`config.mk`:
```
export PLATFORM = ihp-sg13g2
export DESIGN_NAME = pipe_stage_reg_flat
export DESIGN_NICKNAME = d
export VERILOG_FILES = /design/src/rtl/pipe_stage_if.sv /design/src/rtl/pipe_stage_reg.sv /design/src/flat_wrapper.sv
export SDC_FILE = /design/constraint.sdc
export NUM_CORES = 1
export LEC_CHECK = 0
export BUFFER_PORTS_ARGS = -buffer_cell sg13g2_buf_2
export CELL_PAD_IN_SITES_DETAIL_PLACEMENT = 0
export CELL_PAD_IN_SITES_GLOBAL_PLACEMENT = 1
export CORE_ASPECT_RATIO = 1.5
export CORE_MARGIN = 20
export CORE_UTILIZATION = 44
export DETAILED_ROUTE_END_ITERATION = 8
export PLACE_DENSITY = 0.89
export SKIP_LAST_GASP = 1
export SLEW_MARGIN = 20
export SYNTH_ARGS = -nofsm -noshare
export SYNTH_HDL_FRONTEND = slang
export SYNTH_SLANG_ARGS = --single-unit
```
`constraint.sdc`:
```
create_clock -name clk -period 1.29 [get_ports clk]
set_input_delay 0.387 -clock clk [delete_from_list [all_inputs] [get_ports clk]]
set_output_delay 0.387 -clock clk [all_outputs]
set_load 0.02 [all_outputs]
```
`src/rtl/pipe_stage_if.sv`:
```
// Stage-word handshake bundle: valid/ready plus a control field and a payload field.
// The producer uses the master modport and the consumer uses the slave modport.
interface pipe_stage_if #(
    parameter int DATA_W = 64,
    parameter int CTRL_W = 16
);
    logic              valid;
    logic              ready;
    logic [CTRL_W-1:0] ctrl;
    logic [DATA_W-1:0] data;

    modport master (output valid, output ctrl, output data, input ready);
    modport slave  (input valid, input ctrl, input data, output ready);
endinterface

```
`src/rtl/pipe_stage_reg.sv`:
```
// Two-entry pipeline stage register (main + skid) with flush-to-bubble and a saturating stall counter.
// in_ready depends only on reset and skid occupancy, so out_ready never reaches it combinationally.
module pipe_stage_reg #(
    parameter int DATA_W     = 64,
    parameter int CTRL_W     = 16,
    parameter int CLEAR_DATA = 0,
    parameter int CNT_W      = 16
) (
    input  logic             clk,
    input  logic             rst_n,
    input  logic             flush,
    pipe_stage_if.slave      up,
    pipe_stage_if.master     dn,
    output logic [CNT_W-1:0] stall_cnt
);

    logic              vld_p1;
    logic [CTRL_W-1:0] ctrl_p1;
    logic [DATA_W-1:0] data_p1;
    logic              skid_valid;
    logic [CTRL_W-1:0] skid_ctrl;
    logic [DATA_W-1:0] skid_data;

    logic in_hs;
    logic main_load;
    logic stalled;

    function automatic logic [CNT_W-1:0] sat_inc(input logic [CNT_W-1:0] v);
        return (&v) ? v : v + CNT_W'(1);
    endfunction

    assign up.ready  = rst_n & ~skid_valid;
    assign in_hs     = up.valid & up.ready;
    assign main_load = ~vld_p1 | dn.ready;
    assign stalled   = vld_p1 & ~dn.ready;

    assign dn.valid = vld_p1;
    assign dn.ctrl  = ctrl_p1;
    assign dn.data  = data_p1;

    // Stage boundary: main register feeds the out ports, skid catches the word accepted while main is stuck.
    always_ff @(posedge clk) begin
        if (!rst_n) begin
            vld_p1     <= 1'b0;
            ctrl_p1    <= '0;
            data_p1    <= '0;
            skid_valid <= 1'b0;
            skid_ctrl  <= '0;
            skid_data  <= '0;
            stall_cnt  <= '0;
        end else if (flush) begin
            vld_p1     <= 1'b0;
            ctrl_p1    <= '0;
            skid_valid <= 1'b0;
            skid_ctrl  <= '0;
            if (CLEAR_DATA != 0) begin
                data_p1   <= '0;
                skid_data <= '0;
            end
        end else begin
            if (main_load) begin
                skid_valid <= 1'b0;
                skid_ctrl  <= '0;
                if (skid_valid) begin
                    vld_p1  <= 1'b1;
                    ctrl_p1 <= skid_ctrl;
                    data_p1 <= skid_data;
                end else if (in_hs) begin
                    vld_p1  <= 1'b1;
                    ctrl_p1 <= up.ctrl;
                    data_p1 <= up.data;
                end else begin
                    vld_p1  <= 1'b0;
                    ctrl_p1 <= '0;
                end
            end else if (in_hs) begin
                skid_valid <= 1'b1;
                skid_ctrl  <= up.ctrl;
                skid_data  <= up.data;
            end
            if (stalled) begin
                stall_cnt <= sat_inc(stall_cnt);
            end
        end
    end

endmodule
```
`src/flat_wrapper.sv`:
```
// flat-port wrapper written by rule: the top's interface ports become plain ports
module pipe_stage_reg_flat 
#(
    parameter int DATA_W     = 64,
    parameter int CTRL_W     = 16,
    parameter int CLEAR_DATA = 0,
    parameter int CNT_W      = 16
)
  (clk, rst_n, flush, stall_cnt, up_valid, up_ctrl, up_data, up_ready, dn_valid, dn_ctrl, dn_data, dn_ready);
  pipe_stage_if #(.DATA_W(DATA_W), .CTRL_W(CTRL_W)) up_i ();
  pipe_stage_if #(.DATA_W(DATA_W), .CTRL_W(CTRL_W)) dn_i ();
  input  logic clk;
  input  logic rst_n;
  input  logic flush;
  output logic [CNT_W-1:0] stall_cnt;
  input wire logic [$bits(up_i.valid)-1:0] up_valid;
  input wire logic [$bits(up_i.ctrl)-1:0] up_ctrl;
  input wire logic [$bits(up_i.data)-1:0] up_data;
  output wire logic [$bits(up_i.ready)-1:0] up_ready;
  output wire logic [$bits(dn_i.valid)-1:0] dn_valid;
  output wire logic [$bits(dn_i.ctrl)-1:0] dn_ctrl;
  output wire logic [$bits(dn_i.data)-1:0] dn_data;
  input wire logic [$bits(dn_i.ready)-1:0] dn_ready;
  assign up_i.valid = up_valid;
  assign up_i.ctrl = up_ctrl;
  assign up_i.data = up_data;
  assign up_ready = up_i.ready;
  assign dn_valid = dn_i.valid;
  assign dn_ctrl = dn_i.ctrl;
  assign dn_data = dn_i.data;
  assign dn_i.ready = dn_ready;
  pipe_stage_reg #(.DATA_W(DATA_W), .CTRL_W(CTRL_W), .CLEAR_DATA(CLEAR_DATA), .CNT_W(CNT_W)) u_core (.clk(clk), .rst_n(rst_n), .flush(flush), .up(up_i), .dn(dn_i), .stall_cnt(stall_cnt));
endmodule
```
==> impl_results.rst, run 1 <==
.. list-table::
   :header-rows: 1

   * - Metric
     - Value
   * - Share of layout cells above drive strength 1
     - 0.2121
   * - Iteration-0 DRC count of the detailed router
     - 310
   * - Total leakage power
     - 971.8 nW
   * - Worst Path Required
     - 0.90 ns
   * - Multiplexer area fraction after synthesis
     - 0.003497
   * - Tap cell instance count
     - 0
   * - Clock buffer depth
     - 3
   * - Die outline height
     - 270.4 µm
   * - Count of fill cells added during filler insertion
     - 1810
   * - Total CTS buffers
     - 49
   * - Number of hold violations in the final report
     - 0
   * - Antenna Nets Post-Route
     - 0
   * - Fin crit period
     - 1.205 ns
   * - Synth top area share
     - 0.5602
   * - Critical path, cell by cell
     - buf_8 -> nor2b_2 -> buf_8
   * - Fraction of the cycle the final worst path needs
     - 0.9343
   * - Total inserted antenna cells
     - 0
   * - Library cell with the largest summed area after synthesis
     - sg13g2_dfrbpq_1
   * - Category of the worst setup path capture point
     - primary output
   * - Fin Hold WS
     - 0.1898 ns
   * - Cell with the largest stage delay on the worst path
     - sg13g2_dfrbpq_2
   * - Number of hold buffers added after cts
     - 0
   * - Largest net degree at the start of global routing
     - 17
   * - RSZ-0062 raised after global routing
     - false
   * - Slew @ Worst Pin
     - 0.2457 ns
   * - Total Power Consumption
     - 0.01388 W
   * - Fraction of the mapped netlist area in simple logic gates
     - 0.2649
   * - Max_slew headroom
     - 0.9020
   * - Dominant synthesized flop cell
     - sg13g2_dfrbpq_1
   * - Top cell by count, worst path
     - sg13g2_buf_8
   * - Number of antenna violations at the first check in global routing
     - 0
   * - Post-synthesis xor/xnor area fraction
     - 0
   * - Post-Route Skew
     - 0.006444 ns
   * - Placement Cell Area
     - 19810 µm²
   * - Remaining global-route overflow
     - 0
   * - Proportion of synthesized chip area in sequential cells
     - 0.5602
   * - Run status
     - complete, but fails checks
   * - Peak Freq
     - 829.7 MHz
   * - Cells taking the most area after synthesis
     - sg13g2_dfrbpq_1, sg13g2_a21oi_1, sg13g2_nand2_1
   * - Count of pins over their slew limit
     - 0
   * - Final #Nets
     - 1544
   * - Compound-cell area share of the yosys netlist
     - 0.1201
   * - Core Footprint
     - 34730 µm²
   * - Wire per inst
     - 21.75 µm
   * - Die Width
     - 193.6 µm
   * - VDD IR max
     - 12.01 mV
   * - First-pass GRT wire length
     - 50620 µm
   * - Yosys cell types
     - 29
   * - HPWL after DPL
     - 25440 µm
   * - Clock tree from TritonCTS
     - built
   * - Number of max-fanout violations in the final report
     - 1
   * - Latest clock arrival within the worst-skew pair
     - 0.37 ns
   * - Slack of the worst reg-to-reg path
     - 0.12 ns
   * - Setup violators final
     - 0
   * - Worst Setup Start Kind
     - register
   * - Path type of the worst min-delay path
     - in2reg
   * - Combinational family with the most area after synthesis
     - simple AND/OR/NAND/NOR gates
   * - Total length of routed wires
     - 31990 µm
   * - I/O pin cnt
     - 183
   * - WP data arrival
     - 0.82 ns
   * - Fin Setup TNS
     - 0 ns
   * - Synthesis warning total
     - 1
   * - Register bit total from synthesis
     - 178
   * - Drt pass-1 iters
     - 4
   * - Detail-routed via count per cell
     - 5.056
   * - Effective utilization at floorplan
     - 0.4482
   * - Post-Synthesis Mean Instance Area
     - 16.23 µm²
   * - FP Rows
     - 60
   * - Total number of H-tree levels
     - 5
   * - Layout area overhead
     - 37.80%
   * - GPL Wtd Cong
     - 0.5261
   * - Number of port buffers
     - 182
   * - Kind of critical path
     - reg2out
   * - GRT Total Usage
     - 0.08241
   * - Violations in the final reports
     - fanout limit
   * - Num Clock Sinks
     - 178
   * - Biggest cell delay along the critical path
     - 0.20 ns
   * - Remaining DRCs
     - 0
   * - Reported max-cap violation count
     - 0
   * - Power density of the placed cells
     - 646.9 nW/µm²
   * - Max Fanout on Critical Path
     - 7
   * - Routed vias
     - 7437
   * - Root Buffer
     - sg13g2_buf_8
   * - Register clock-pin slew on the reported worst setup and hold paths
     - 0.03 ns
   * - Combined area of all synthesized cells
     - 15570 µm²
   * - Area of the die
     - 52330 µm²
   * - Via count of the first global-routing pass
     - 7848
   * - Post-route cell area
     - 21450 µm²
   * - Synthesized instance count
     - 959
placed cells by master (no fill, tap or decap):
cell type,n
sg13g2_nor2_2,1
sg13g2_a21oi_1,167
sg13g2_nand2b_1,67
sg13g2_nand3b_1,1
sg13g2_or3_1,1
sg13g2_nor2b_2,1
sg13g2_nor2b_1,66
sg13g2_and3_1,1
sg13g2_nand3_1,5
sg13g2_buf_16,17
sg13g2_buf_2,200
sg13g2_nand2_1,101
sg13g2_tiehi,178
sg13g2_and2_1,71
sg13g2_mux2_1,3
sg13g2_nor2_1,72
sg13g2_o21ai_1,7
sg13g2_buf_8,70
sg13g2_a221oi_1,20
sg13g2_buf_4,18
sg13g2_inv_1,39
sg13g2_nor4_1,3
sg13g2_dfrbpq_1,177
sg13g2_or2_1,1
sg13g2_buf_1,92
sg13g2_nor3_2,2
sg13g2_nand4_1,6
sg13g2_and4_1,2
sg13g2_nor4_2,1
sg13g2_or3_2,1
sg13g2_nor3_1,79
sg13g2_dfrbpq_2,1
path summary, 6_finish.rpt:
kind / start / cells after the start / endpoint
worst max-delay path: u_core.skid_valid / 3 / up_ready
worst min-delay path: up_data[28] / 3 / u_core.skid_data[28]
worst max register to register: u_core.stall_cnt[0] / 5 / u_core.stall_cnt[5]
worst min register to register: u_core.skid_ctrl[6] / 2 / u_core.skid_ctrl[6]
critical path, delay by kind of cell (launching register included):
kind,cells,cell delay [ns]
flops,1,0.20
simple gates,1,0.07
buf+inv,2,0.18
synth_stat cells (2+ instances only):
cell,instances
sg13g2_dfrbpq_1,178
sg13g2_a21oi_1,167
sg13g2_nand2_1,101
sg13g2_nor3_1,80
sg13g2_nor2_1,72
sg13g2_and2_1,71
sg13g2_nand2b_1,67
sg13g2_nor2b_1,67
sg13g2_buf_1,39
sg13g2_buf_2,32
sg13g2_inv_1,25
sg13g2_a221oi_1,20
sg13g2_o21ai_1,7
sg13g2_nand4_1,6
sg13g2_nand3_1,5
sg13g2_buf_4,4
sg13g2_mux2_1,3
sg13g2_nor4_1,3
sg13g2_and4_1,2
per-layer routing:
metal	part of all wire	global-route usage	up-vias	wire, µm
Metal1	-	-	4183	-
Metal2	0.55	0.2094	3173	17750
Metal3	0.42	0.1280	81	13580
Metal5	0	0	-	0
Metal4	0.021	0	0	664
cells by family after synthesis:
group,Yosys count
AND/OR/NAND/NOR,482
flip-flops,178
buffers and inverters,101
multiplexers,3
other,1
AO/OA/AOI/OAI,194
area by class of cell:
type	instances	area (µm²)	area share
clock buffers	49	1504	0.07012
clock inverters	14	76.20	0.003553
inverters	25	136.1	0.006344
multi-input cells	679	6058	0.2824
flip-flops and latches	178	8722	0.4066
tie cells	178	1292	0.06023
repair buffers	348	3661	0.1707
repair_timing:
action / in CTS / in global routing
pin swaps: 0 / 1
gates resized for setup: 5 / 4
setup buffers: 1 / 1
setup endpoints to repair: 1 / 58
sequential cells by signal (all words and copies together), names as in the netlist:
register / cells
u_core.dn.data: 64
u_core.skid_valid: 1
u_core.dn.valid: 1
u_core.dn.ctrl: 16
u_core.skid_data: 64
u_core.skid_ctrl: 16
u_core.stall_cnt: 16
through the flow:
| stage | instances | util | worst slack (ns) |
|---|---|---|---|
| floorplan | 1136 | - | 0.009800 |
| global placement | 1403 | 0.5696 | -0.1547 |
| detailed placement | 1407 | 0.5704 | -0.1488 |
| CTS | 1470 | 0.6169 | 0.02281 |
| global route | 1471 | 0.6177 | 0.006439 |
| finish | 1471 | 0.6177 | 0.08469 |
power breakdown:
| group | internal [W] | total (W) | switching, W |
|---|---|---|---|
| combinational | 0.000338 | 0.000734 | 0.000396 |
| sequential | 0.00762 | 0.00766 | 0.0000404 |
| clock | 0.00371 | 0.00548 | 0.00177 |
| total | 0.0117 | 0.0139 | 0.00221 |
No activity file was read; power rests on OpenSTA's default activity.
==> inputs of run 2 (changes only) <==
- CORE_UTILIZATION: 44 -> 40
- PLACE_DENSITY: 0.89 -> 0.86
- clock period: 1.29 -> 1 ns (I/O delays scaled with it)
==> impl_results.rst, run 2 (synthesized netlist as in run 1, its figures left out) <==
.. list-table::
   :header-rows: 1

   * - Metric
     - Value
   * - Drt pass-1 iters
     - 4 (unchanged)
   * - Layout area overhead
     - 72.04% (was 37.80%)
   * - Remaining global-route overflow
     - 0 (unchanged)
   * - RSZ-0062 raised after global routing
     - true (was false)
   * - Largest net degree at the start of global routing
     - 17 (unchanged)
   * - Number of hold buffers added after cts
     - 0 (unchanged)
   * - HPWL after DPL
     - 26020 µm (was 25440 µm)
   * - Via count of the first global-routing pass
     - 8169 (was 7848)
   * - WP data arrival
     - 1.43 ns (was 0.82 ns)
   * - Total length of routed wires
     - 39040 µm (was 31990 µm)
   * - Detail-routed via count per cell
     - 5.324 (was 5.056)
   * - Die Width
     - 201.1 µm (was 193.6 µm)
   * - Power density of the placed cells
     - 690.4 nW/µm² (was 646.9 nW/µm²)
   * - Slew @ Worst Pin
     - 0.2273 ns (was 0.2457 ns)
   * - Num Clock Sinks
     - 178 (unchanged)
   * - Area of the die
     - 56620 µm² (was 52330 µm²)
   * - Root Buffer
     - sg13g2_buf_8 (unchanged)
   * - Biggest cell delay along the critical path
     - 0.21 ns (was 0.20 ns)
   * - Fraction of the cycle the final worst path needs
     - 1.198
   * - Reported max-cap violation count
     - 0 (unchanged)
   * - Register clock-pin slew on the reported worst setup and hold paths
     - 0.03 ns (about the same)
   * - Category of the worst setup path capture point
     - register (was primary output)
   * - Iteration-0 DRC count of the detailed router
     - 445 (was 310)
   * - Post-layout worst setup margin
     - -0.1977 ns (was 0.08469 ns)
   * - Worst Setup Start Kind
     - register (unchanged)
   * - Total number of H-tree levels
     - 5 (unchanged)
   * - Crit path max-delay family
     - buffers and inverters (was flip-flops)
   * - Total inserted antenna cells
     - 0 (unchanged)
   * - Total Power Consumption
     - 0.01849 W (was 0.01388 W)
   * - GRT Total Usage
     - 0.08311 (was 0.08241)
   * - Most frequent cells in the layout
     - sg13g2_buf_8, sg13g2_tiehi, sg13g2_buf_2 (was sg13g2_buf_2, sg13g2_tiehi, sg13g2_dfrbpq_1)
   * - Wire per inst
     - 24.93 µm (was 21.75 µm)
   * - Switching power
     - 0.003039 W (was 0.002208 W)
   * - Fin Setup TNS
     - -16.97 ns (was 0 ns)
   * - Total leakage power
     - 1042 nW (was 971.8 nW)
   * - Fin Hold WS
     - 0.1006 ns (was 0.1898 ns)
   * - GPL Wtd Cong
     - 0.5248 (was 0.5261)
   * - Effective utilization at floorplan
     - 0.4065 (was 0.4482)
   * - Antenna Nets Post-Route
     - 0 (unchanged)
   * - Slack of the worst reg-to-reg path
     - -0.20 ns (was 0.12 ns)
   * - Number of port buffers
     - 182 (unchanged)
   * - Top cell by count, worst path
     - sg13g2_buf_8 (unchanged)
   * - Internal Dissipation
     - 0.01545 W (was 0.01167 W)
   * - Tap cell instance count
     - 0 (unchanged)
   * - Most frequent standard cell in the layout excluding fill and tap cells
     - sg13g2_buf_8 (was sg13g2_buf_2)
   * - Number of hold violations in the final report
     - 0 (unchanged)
   * - First-pass GRT wire length
     - 55020 µm (was 50620 µm)
   * - Latest clock arrival within the worst-skew pair
     - 0.37 ns (about the same)
   * - Max_slew headroom
     - 0.9093 (was 0.9020)
   * - Cell with the largest stage delay on the worst path
     - sg13g2_dfrbpq_2 (unchanged)
   * - Violations in the final reports
     - fanout limit, setup timing (was fanout limit)
   * - Fin cells
     - 1566 (was 1471)
   * - Run status
     - complete, but fails checks (unchanged)
   * - Fraction of power consumed by sequential logic
     - 0.539 (was 0.552)
   * - Number of max-fanout violations in the final report
     - 1 (unchanged)
   * - Dpl ws
     - -0.3837 ns (was -0.1488 ns)
   * - Fraction of power consumed by the clock network
     - 0.385 (was 0.395)
   * - Routed vias
     - 8337 (was 7437)
   * - Cells after DPL
     - 1420 (was 1407)
   * - Post-Route Skew
     - 0.003862 ns (was 0.006444 ns)
   * - Kind of critical path
     - reg2reg (was reg2out)
   * - Peak Freq
     - 834.9 MHz
   * - Fraction of power spent switching nets
     - 0.1644 (was 0.1591)
   * - Remaining DRCs
     - 0 (unchanged)
   * - Count of pins over their slew limit
     - 0 (unchanged)
   * - Total CTS buffers
     - 49 (unchanged)
   * - Die outline height
     - 281.6 µm (was 270.4 µm)
   * - Number of antenna violations at the first check in global routing
     - 0 (unchanged)
   * - Clock tree from TritonCTS
     - built (unchanged)
   * - Critical path, cell by cell
     - buf_8 -> buf_1 -> a21oi_2 -> nor3_2 -> buf_8 -> buf_16 -> buf_16 -> buf_8 -> nor2_1 -> nor3_1 (was buf_8 -> nor2b_2 -> buf_8)
   * - Share of layout cells above drive strength 1
     - 0.4278 (was 0.2121)
   * - VDD IR max
     - 16.35 mV (was 12.01 mV)
   * - Final #Nets
     - 1638 (was 1544)
   * - I/O pin cnt
     - 183 (unchanged)
   * - Combinational group share of total power
     - 0.076 (was 0.053)
   * - Core Footprint
     - 38290 µm² (was 34730 µm²)
   * - Number of buffers and inverters on the critical path
     - 6 (was 2)
   * - Path type of the worst min-delay path
     - in2reg (unchanged)
   * - Worst Path Required
     - 1.23 ns (was 0.90 ns)
   * - Clock buffer depth
     - 3 (unchanged)
   * - Fin crit period
     - 1.198 ns
   * - Setup violators final
     - 178 (was 0)
   * - FP Rows
     - 63 (was 60)
   * - Max Fanout on Critical Path
     - 8 (was 7)
==> run 2: repair_timing <==
action                     in CTS  in global routing
pin swaps                      98                 57
gates resized for setup       314                204
setup endpoints to repair     184                269
hold endpoints to repair        0                  0
cloned                          0                  0
setup buffers                  46                 57
==> run 2: worst paths after layout <==
check | from | to | depth (start not counted)
worst max-delay path | u_core.skid_valid | u_core.dn.data[25] | 10
worst min register to register | u_core.skid_data[5] | u_core.skid_data[5] | 2
worst min-delay path | up_data[7] | u_core.skid_data[7] | 3
worst max register to register | u_core.skid_valid | u_core.dn.data[25] | 10
==> run 2: power by group through the flow <==
| stage | combinational [W] | clock, W | sequential [W] |
|---|---|---|---|
| 2_1_floorplan | 0.000483 | 0 | 0.0100 |
| 3_3_place_gp | 0.000967 | 0 | 0.00997 |
| 3_5_place_dp | 0.000975 | 0 | 0.00997 |
| 4_1_cts | 0.00118 | 0.00720 | 0.00992 |
| 5_1_grt | 0.00151 | 0.00752 | 0.00997 |
| 6_report | 0.00140 | 0.00712 | 0.00996 |
==> run 2: metrics by stage <==
| stage | util | instance area (µm²) |
|---|---|---|
| global route | 0.6993 | 26780 |
| finish | 0.6993 | 26780 |
| detailed placement | 0.5284 | 20230 |
| global placement | 0.5280 | 20220 |
| CTS | 0.6522 | 24980 |
| floorplan | - | 17570 |
==> run 2: layout make-up <==
| class | instances | area (µm²) |
|---|---|---|
| Fill cell | 1609 | 11510 |
| Clock inverter | 14 | 76.20 |
| Clock buffer | 50 | 1511 |
| Tie cell | 178 | 1292 |
| Sequential cell | 178 | 8889 |
| Timing Repair Buffer | 442 | 7940 |
| Inverter | 25 | 136.1 |
| Multi-Input combinational cell | 679 | 6935 |
==> run 2: worst min-delay path, stage by stage <==
cell	delay (ns)
sg13g2_buf_2	0.06
sg13g2_nand2_2	0.03
sg13g2_a21oi_1	0.05
==> run 2: metal layers <==
metal | up-vias | global-route usage | wire (µm)
Metal5 | - | 0 | 0
Metal4 | 0 | 0.002585 | 1442
Metal3 | 189 | 0.1205 | 14650
Metal2 | 3766 | 0.2185 | 22950
Metal1 | 4382 | - | -
==> inputs of run 3 (changes only) <==
- PLACE_DENSITY: 0.86 -> not set
- PLACE_DENSITY_LB_ADDON: not set -> 0.2
==> impl_results.rst, run 3 (synthesized netlist as in run 1, its figures left out) <==
.. list-table::
   :header-rows: 1

   * - Metric
     - Value
   * - Via count of the first global-routing pass
     - 8187 (was 8169)
   * - Fraction of power consumed by sequential logic
     - 0.536 (was 0.539)
   * - Fin crit period
     - 1.156 ns (was 1.198 ns)
   * - Start point of the worst min-delay path
     - up_data[28] (was up_data[7])
   * - Violations in the final reports
     - fanout limit, setup timing (unchanged)
   * - Register clock-pin slew on the reported worst setup and hold paths
     - 0.03 ns (about the same)
   * - Reported max-cap violation count
     - 0 (unchanged)
   * - Power density of the placed cells
     - 678.7 nW/µm² (was 690.4 nW/µm²)
   * - Remaining DRCs
     - 0 (unchanged)
   * - Number of hold violations in the final report
     - 0 (unchanged)
   * - Clock buffer depth
     - 3 (unchanged)
   * - Total Power Consumption
     - 0.01857 W (was 0.01849 W)
   * - Effective utilization at floorplan
     - 0.4065 (unchanged)
   * - Run status
     - complete, but fails checks (unchanged)
   * - Most frequent standard cell in the layout excluding fill and tap cells
     - sg13g2_tiehi (was sg13g2_buf_8)
   * - Post-layout worst setup margin
     - -0.1555 ns (was -0.1977 ns)
   * - Critical path startpoint
     - u_core.skid_valid (unchanged)
   * - Placement Cell Area
     - 20210 µm² (was 20230 µm²)
   * - Internal Dissipation
     - 0.01548 W (was 0.01545 W)
   * - Post-route cell area
     - 27360 µm² (was 26780 µm²)
   * - Area of the die
     - 56620 µm² (unchanged)
   * - Fin Setup TNS
     - -13.14 ns (was -16.97 ns)
   * - Die outline height
     - 281.6 µm (unchanged)
   * - Category of the worst setup path capture point
     - primary output (was register)
   * - GPL Wtd Cong
     - 0.5302 (was 0.5248)
   * - Total leakage power
     - 998.5 nW (was 1042 nW)
   * - Num Clock Sinks
     - 178 (unchanged)
   * - Die Width
     - 201.1 µm (unchanged)
   * - Worst Path Required
     - 0.70 ns (was 1.23 ns)
   * - Fraction of power consumed by the clock network
     - 0.387 (was 0.385)
   * - Tap cell instance count
     - 0 (unchanged)
   * - GRT Total Usage
     - 0.08128 (was 0.08311)
   * - Slew @ Worst Pin
     - 0.2420 ns (was 0.2273 ns)
   * - Total number of H-tree levels
     - 5 (unchanged)
   * - Final design utilization
     - 0.7146 (was 0.6993)
   * - Clock tree from TritonCTS
     - built (unchanged)
   * - Remaining global-route overflow
     - 0 (unchanged)
   * - Worst Setup Start Kind
     - register (unchanged)
   * - FP Rows
     - 63 (unchanged)
   * - Number of max-fanout violations in the final report
     - 1 (unchanged)
   * - Max_slew headroom
     - 0.9035 (was 0.9093)
   * - Count of fill cells added during filler insertion
     - 1693 (was 1609)
   * - Share of layout cells above drive strength 1
     - 0.4454 (was 0.4278)
   * - Path type of the worst min-delay path
     - in2reg (unchanged)
   * - Fraction of power spent switching nets
     - 0.1663 (was 0.1644)
   * - Kind of critical path
     - reg2out (was reg2reg)
   * - Root Buffer
     - sg13g2_buf_8 (unchanged)
   * - WP data arrival
     - 0.86 ns (was 1.43 ns)
   * - Core Footprint
     - 38290 µm² (unchanged)
   * - Count of pins over their slew limit
     - 0 (unchanged)
   * - HPWL after DPL
     - 25440 µm (was 26020 µm)
   * - Drt pass-1 iters
     - 4 (unchanged)
   * - Switching power
     - 0.003088 W (was 0.003039 W)
   * - Routed vias
     - 8000 (was 8337)
   * - Post-Route Skew
     - 0.004900 ns (was 0.003862 ns)
   * - Number of hold buffers added after cts
     - 0 (unchanged)
   * - Most frequent cells in the layout
     - sg13g2_tiehi, sg13g2_buf_8, sg13g2_a21oi_1 (was sg13g2_buf_8, sg13g2_tiehi, sg13g2_buf_2)
   * - RSZ-0062 raised after global routing
     - true (unchanged)
   * - Peak Freq
     - 865.4 MHz (was 834.9 MHz)
   * - I/O pin cnt
     - 183 (unchanged)
   * - Fraction of the cycle the final worst path needs
     - 1.156 (was 1.198)
   * - Origin of the critical flop-to-flop path
     - u_core.stall_cnt[3] (was u_core.skid_valid)
   * - Layout area overhead
     - 75.79% (was 72.04%)
   * - VDD IR max
     - 16.40 mV (was 16.35 mV)
   * - Iteration-0 DRC count of the detailed router
     - 341 (was 445)
   * - Area of the multi-input gates
     - 7062 µm² (was 6935 µm²)
   * - Wire per inst
     - 23.27 µm (was 24.93 µm)
   * - Largest net degree at the start of global routing
     - 17 (unchanged)
   * - Setup violators final
     - 161 (was 178)
   * - Total length of routed wires
     - 36840 µm (was 39040 µm)
   * - Number of antenna violations at the first check in global routing
     - 0 (unchanged)
   * - Total inserted antenna cells
     - 0 (unchanged)
   * - Total CTS buffers
     - 49 (unchanged)
   * - Combinational group share of total power
     - 0.077 (was 0.076)
   * - Cells after DPL
     - 1430 (was 1420)
   * - Antenna Nets Post-Route
     - 0 (unchanged)
   * - Latest clock arrival within the worst-skew pair
     - 0.38 ns (was 0.37 ns)
   * - Number of port buffers
     - 182 (unchanged)
   * - Sequential cell area
     - 8898 µm² (was 8889 µm²)
   * - Detail-routed via count per cell
     - 5.054 (was 5.324)
   * - Max Fanout on Critical Path
     - 3 (was 8)
   * - First-pass GRT wire length
     - 53780 µm (was 55020 µm)
   * - Final #Nets
     - 1655 (was 1638)
   * - Fin cells
     - 1583 (was 1566)
## run 3: changes by cell type in the layout (fill, tap and decap cells not counted), moves of 11 or more
cell / change
sg13g2_buf_2: -13
sg13g2_nor3_2: +14
sg13g2_nor2_1: -14
sg13g2_a21oi_2: -11
sg13g2_a21oi_1: +11
sg13g2_nor2_2: +14
sg13g2_buf_4: +12
sg13g2_nor3_1: -14
sg13g2_buf_1: +14
## run 3: layer usage
| metal | wire [µm] | up-vias | GRT usage | part of all wire |
|---|---|---|---|---|
| Metal4 | 278 | 0 | 0 | 0.0075 |
| Metal3 | 14970 | 70 | 0.1255 | 0.41 |
| Metal1 | - | 4396 | - | - |
| Metal2 | 21590 | 3534 | 0.2068 | 0.59 |
| Metal5 | 0 | - | 0 | 0 |
## run 3: what timing repair did
action | CTS | global route
endpoints found under the setup margin | 218 | 274
pin swaps | 83 | 72
resized for setup | 301 | 285
setup buffers | 43 | 63
## run 3: metrics by stage
step / worst slack, ns / hold WS [ns]
2_1_floorplan: -0.1311 / 0.2752
3_3_place_gp: -0.2633 / 0.2832
3_5_place_dp: -0.2884 / 0.2863
4_1_cts: -0.1653 / 0.06773
5_1_grt: -0.2315 / 0.06619
6_report: -0.1555 / 0.1003
## run 3: layout make-up
class,count,share of cell area
clock buffer,50,0.05524
tie,178,0.04721
inverter,25,0.004973
sequential,178,0.3252
clock inverter,14,0.002785
timing repair buffer,459,0.3065
multi-input combinational,679,0.2581
## run 3: worst max-delay path, cell delays in order, from the launching register on
cell	delay [ns]
sg13g2_dfrbpq_2	0.19
sg13g2_buf_8	0.08
sg13g2_nor2b_2	0.06
sg13g2_buf_2	0.09
sg13g2_buf_8	0.07
## run 3: path summary, 6_finish.rpt
path         slack (ns)  cells after the start                    to
max               -0.16                      4              up_ready
min reg2reg        0.29                      2   u_core.skid_ctrl[0]
min                0.10                      3  u_core.skid_data[28]
max reg2reg       -0.15                      7   u_core.stall_cnt[0]
## run 3: power by group through the flow
stage,clock [W],combinational (W),sequential (W)
CTS,0.00726,0.00111,0.00991
detailed placement,0,0.000977,0.00997
global route,0.00760,0.00154,0.00996
finish,0.00718,0.00143,0.00996
global placement,0,0.000974,0.00997
floorplan,0,0.000483,0.0100
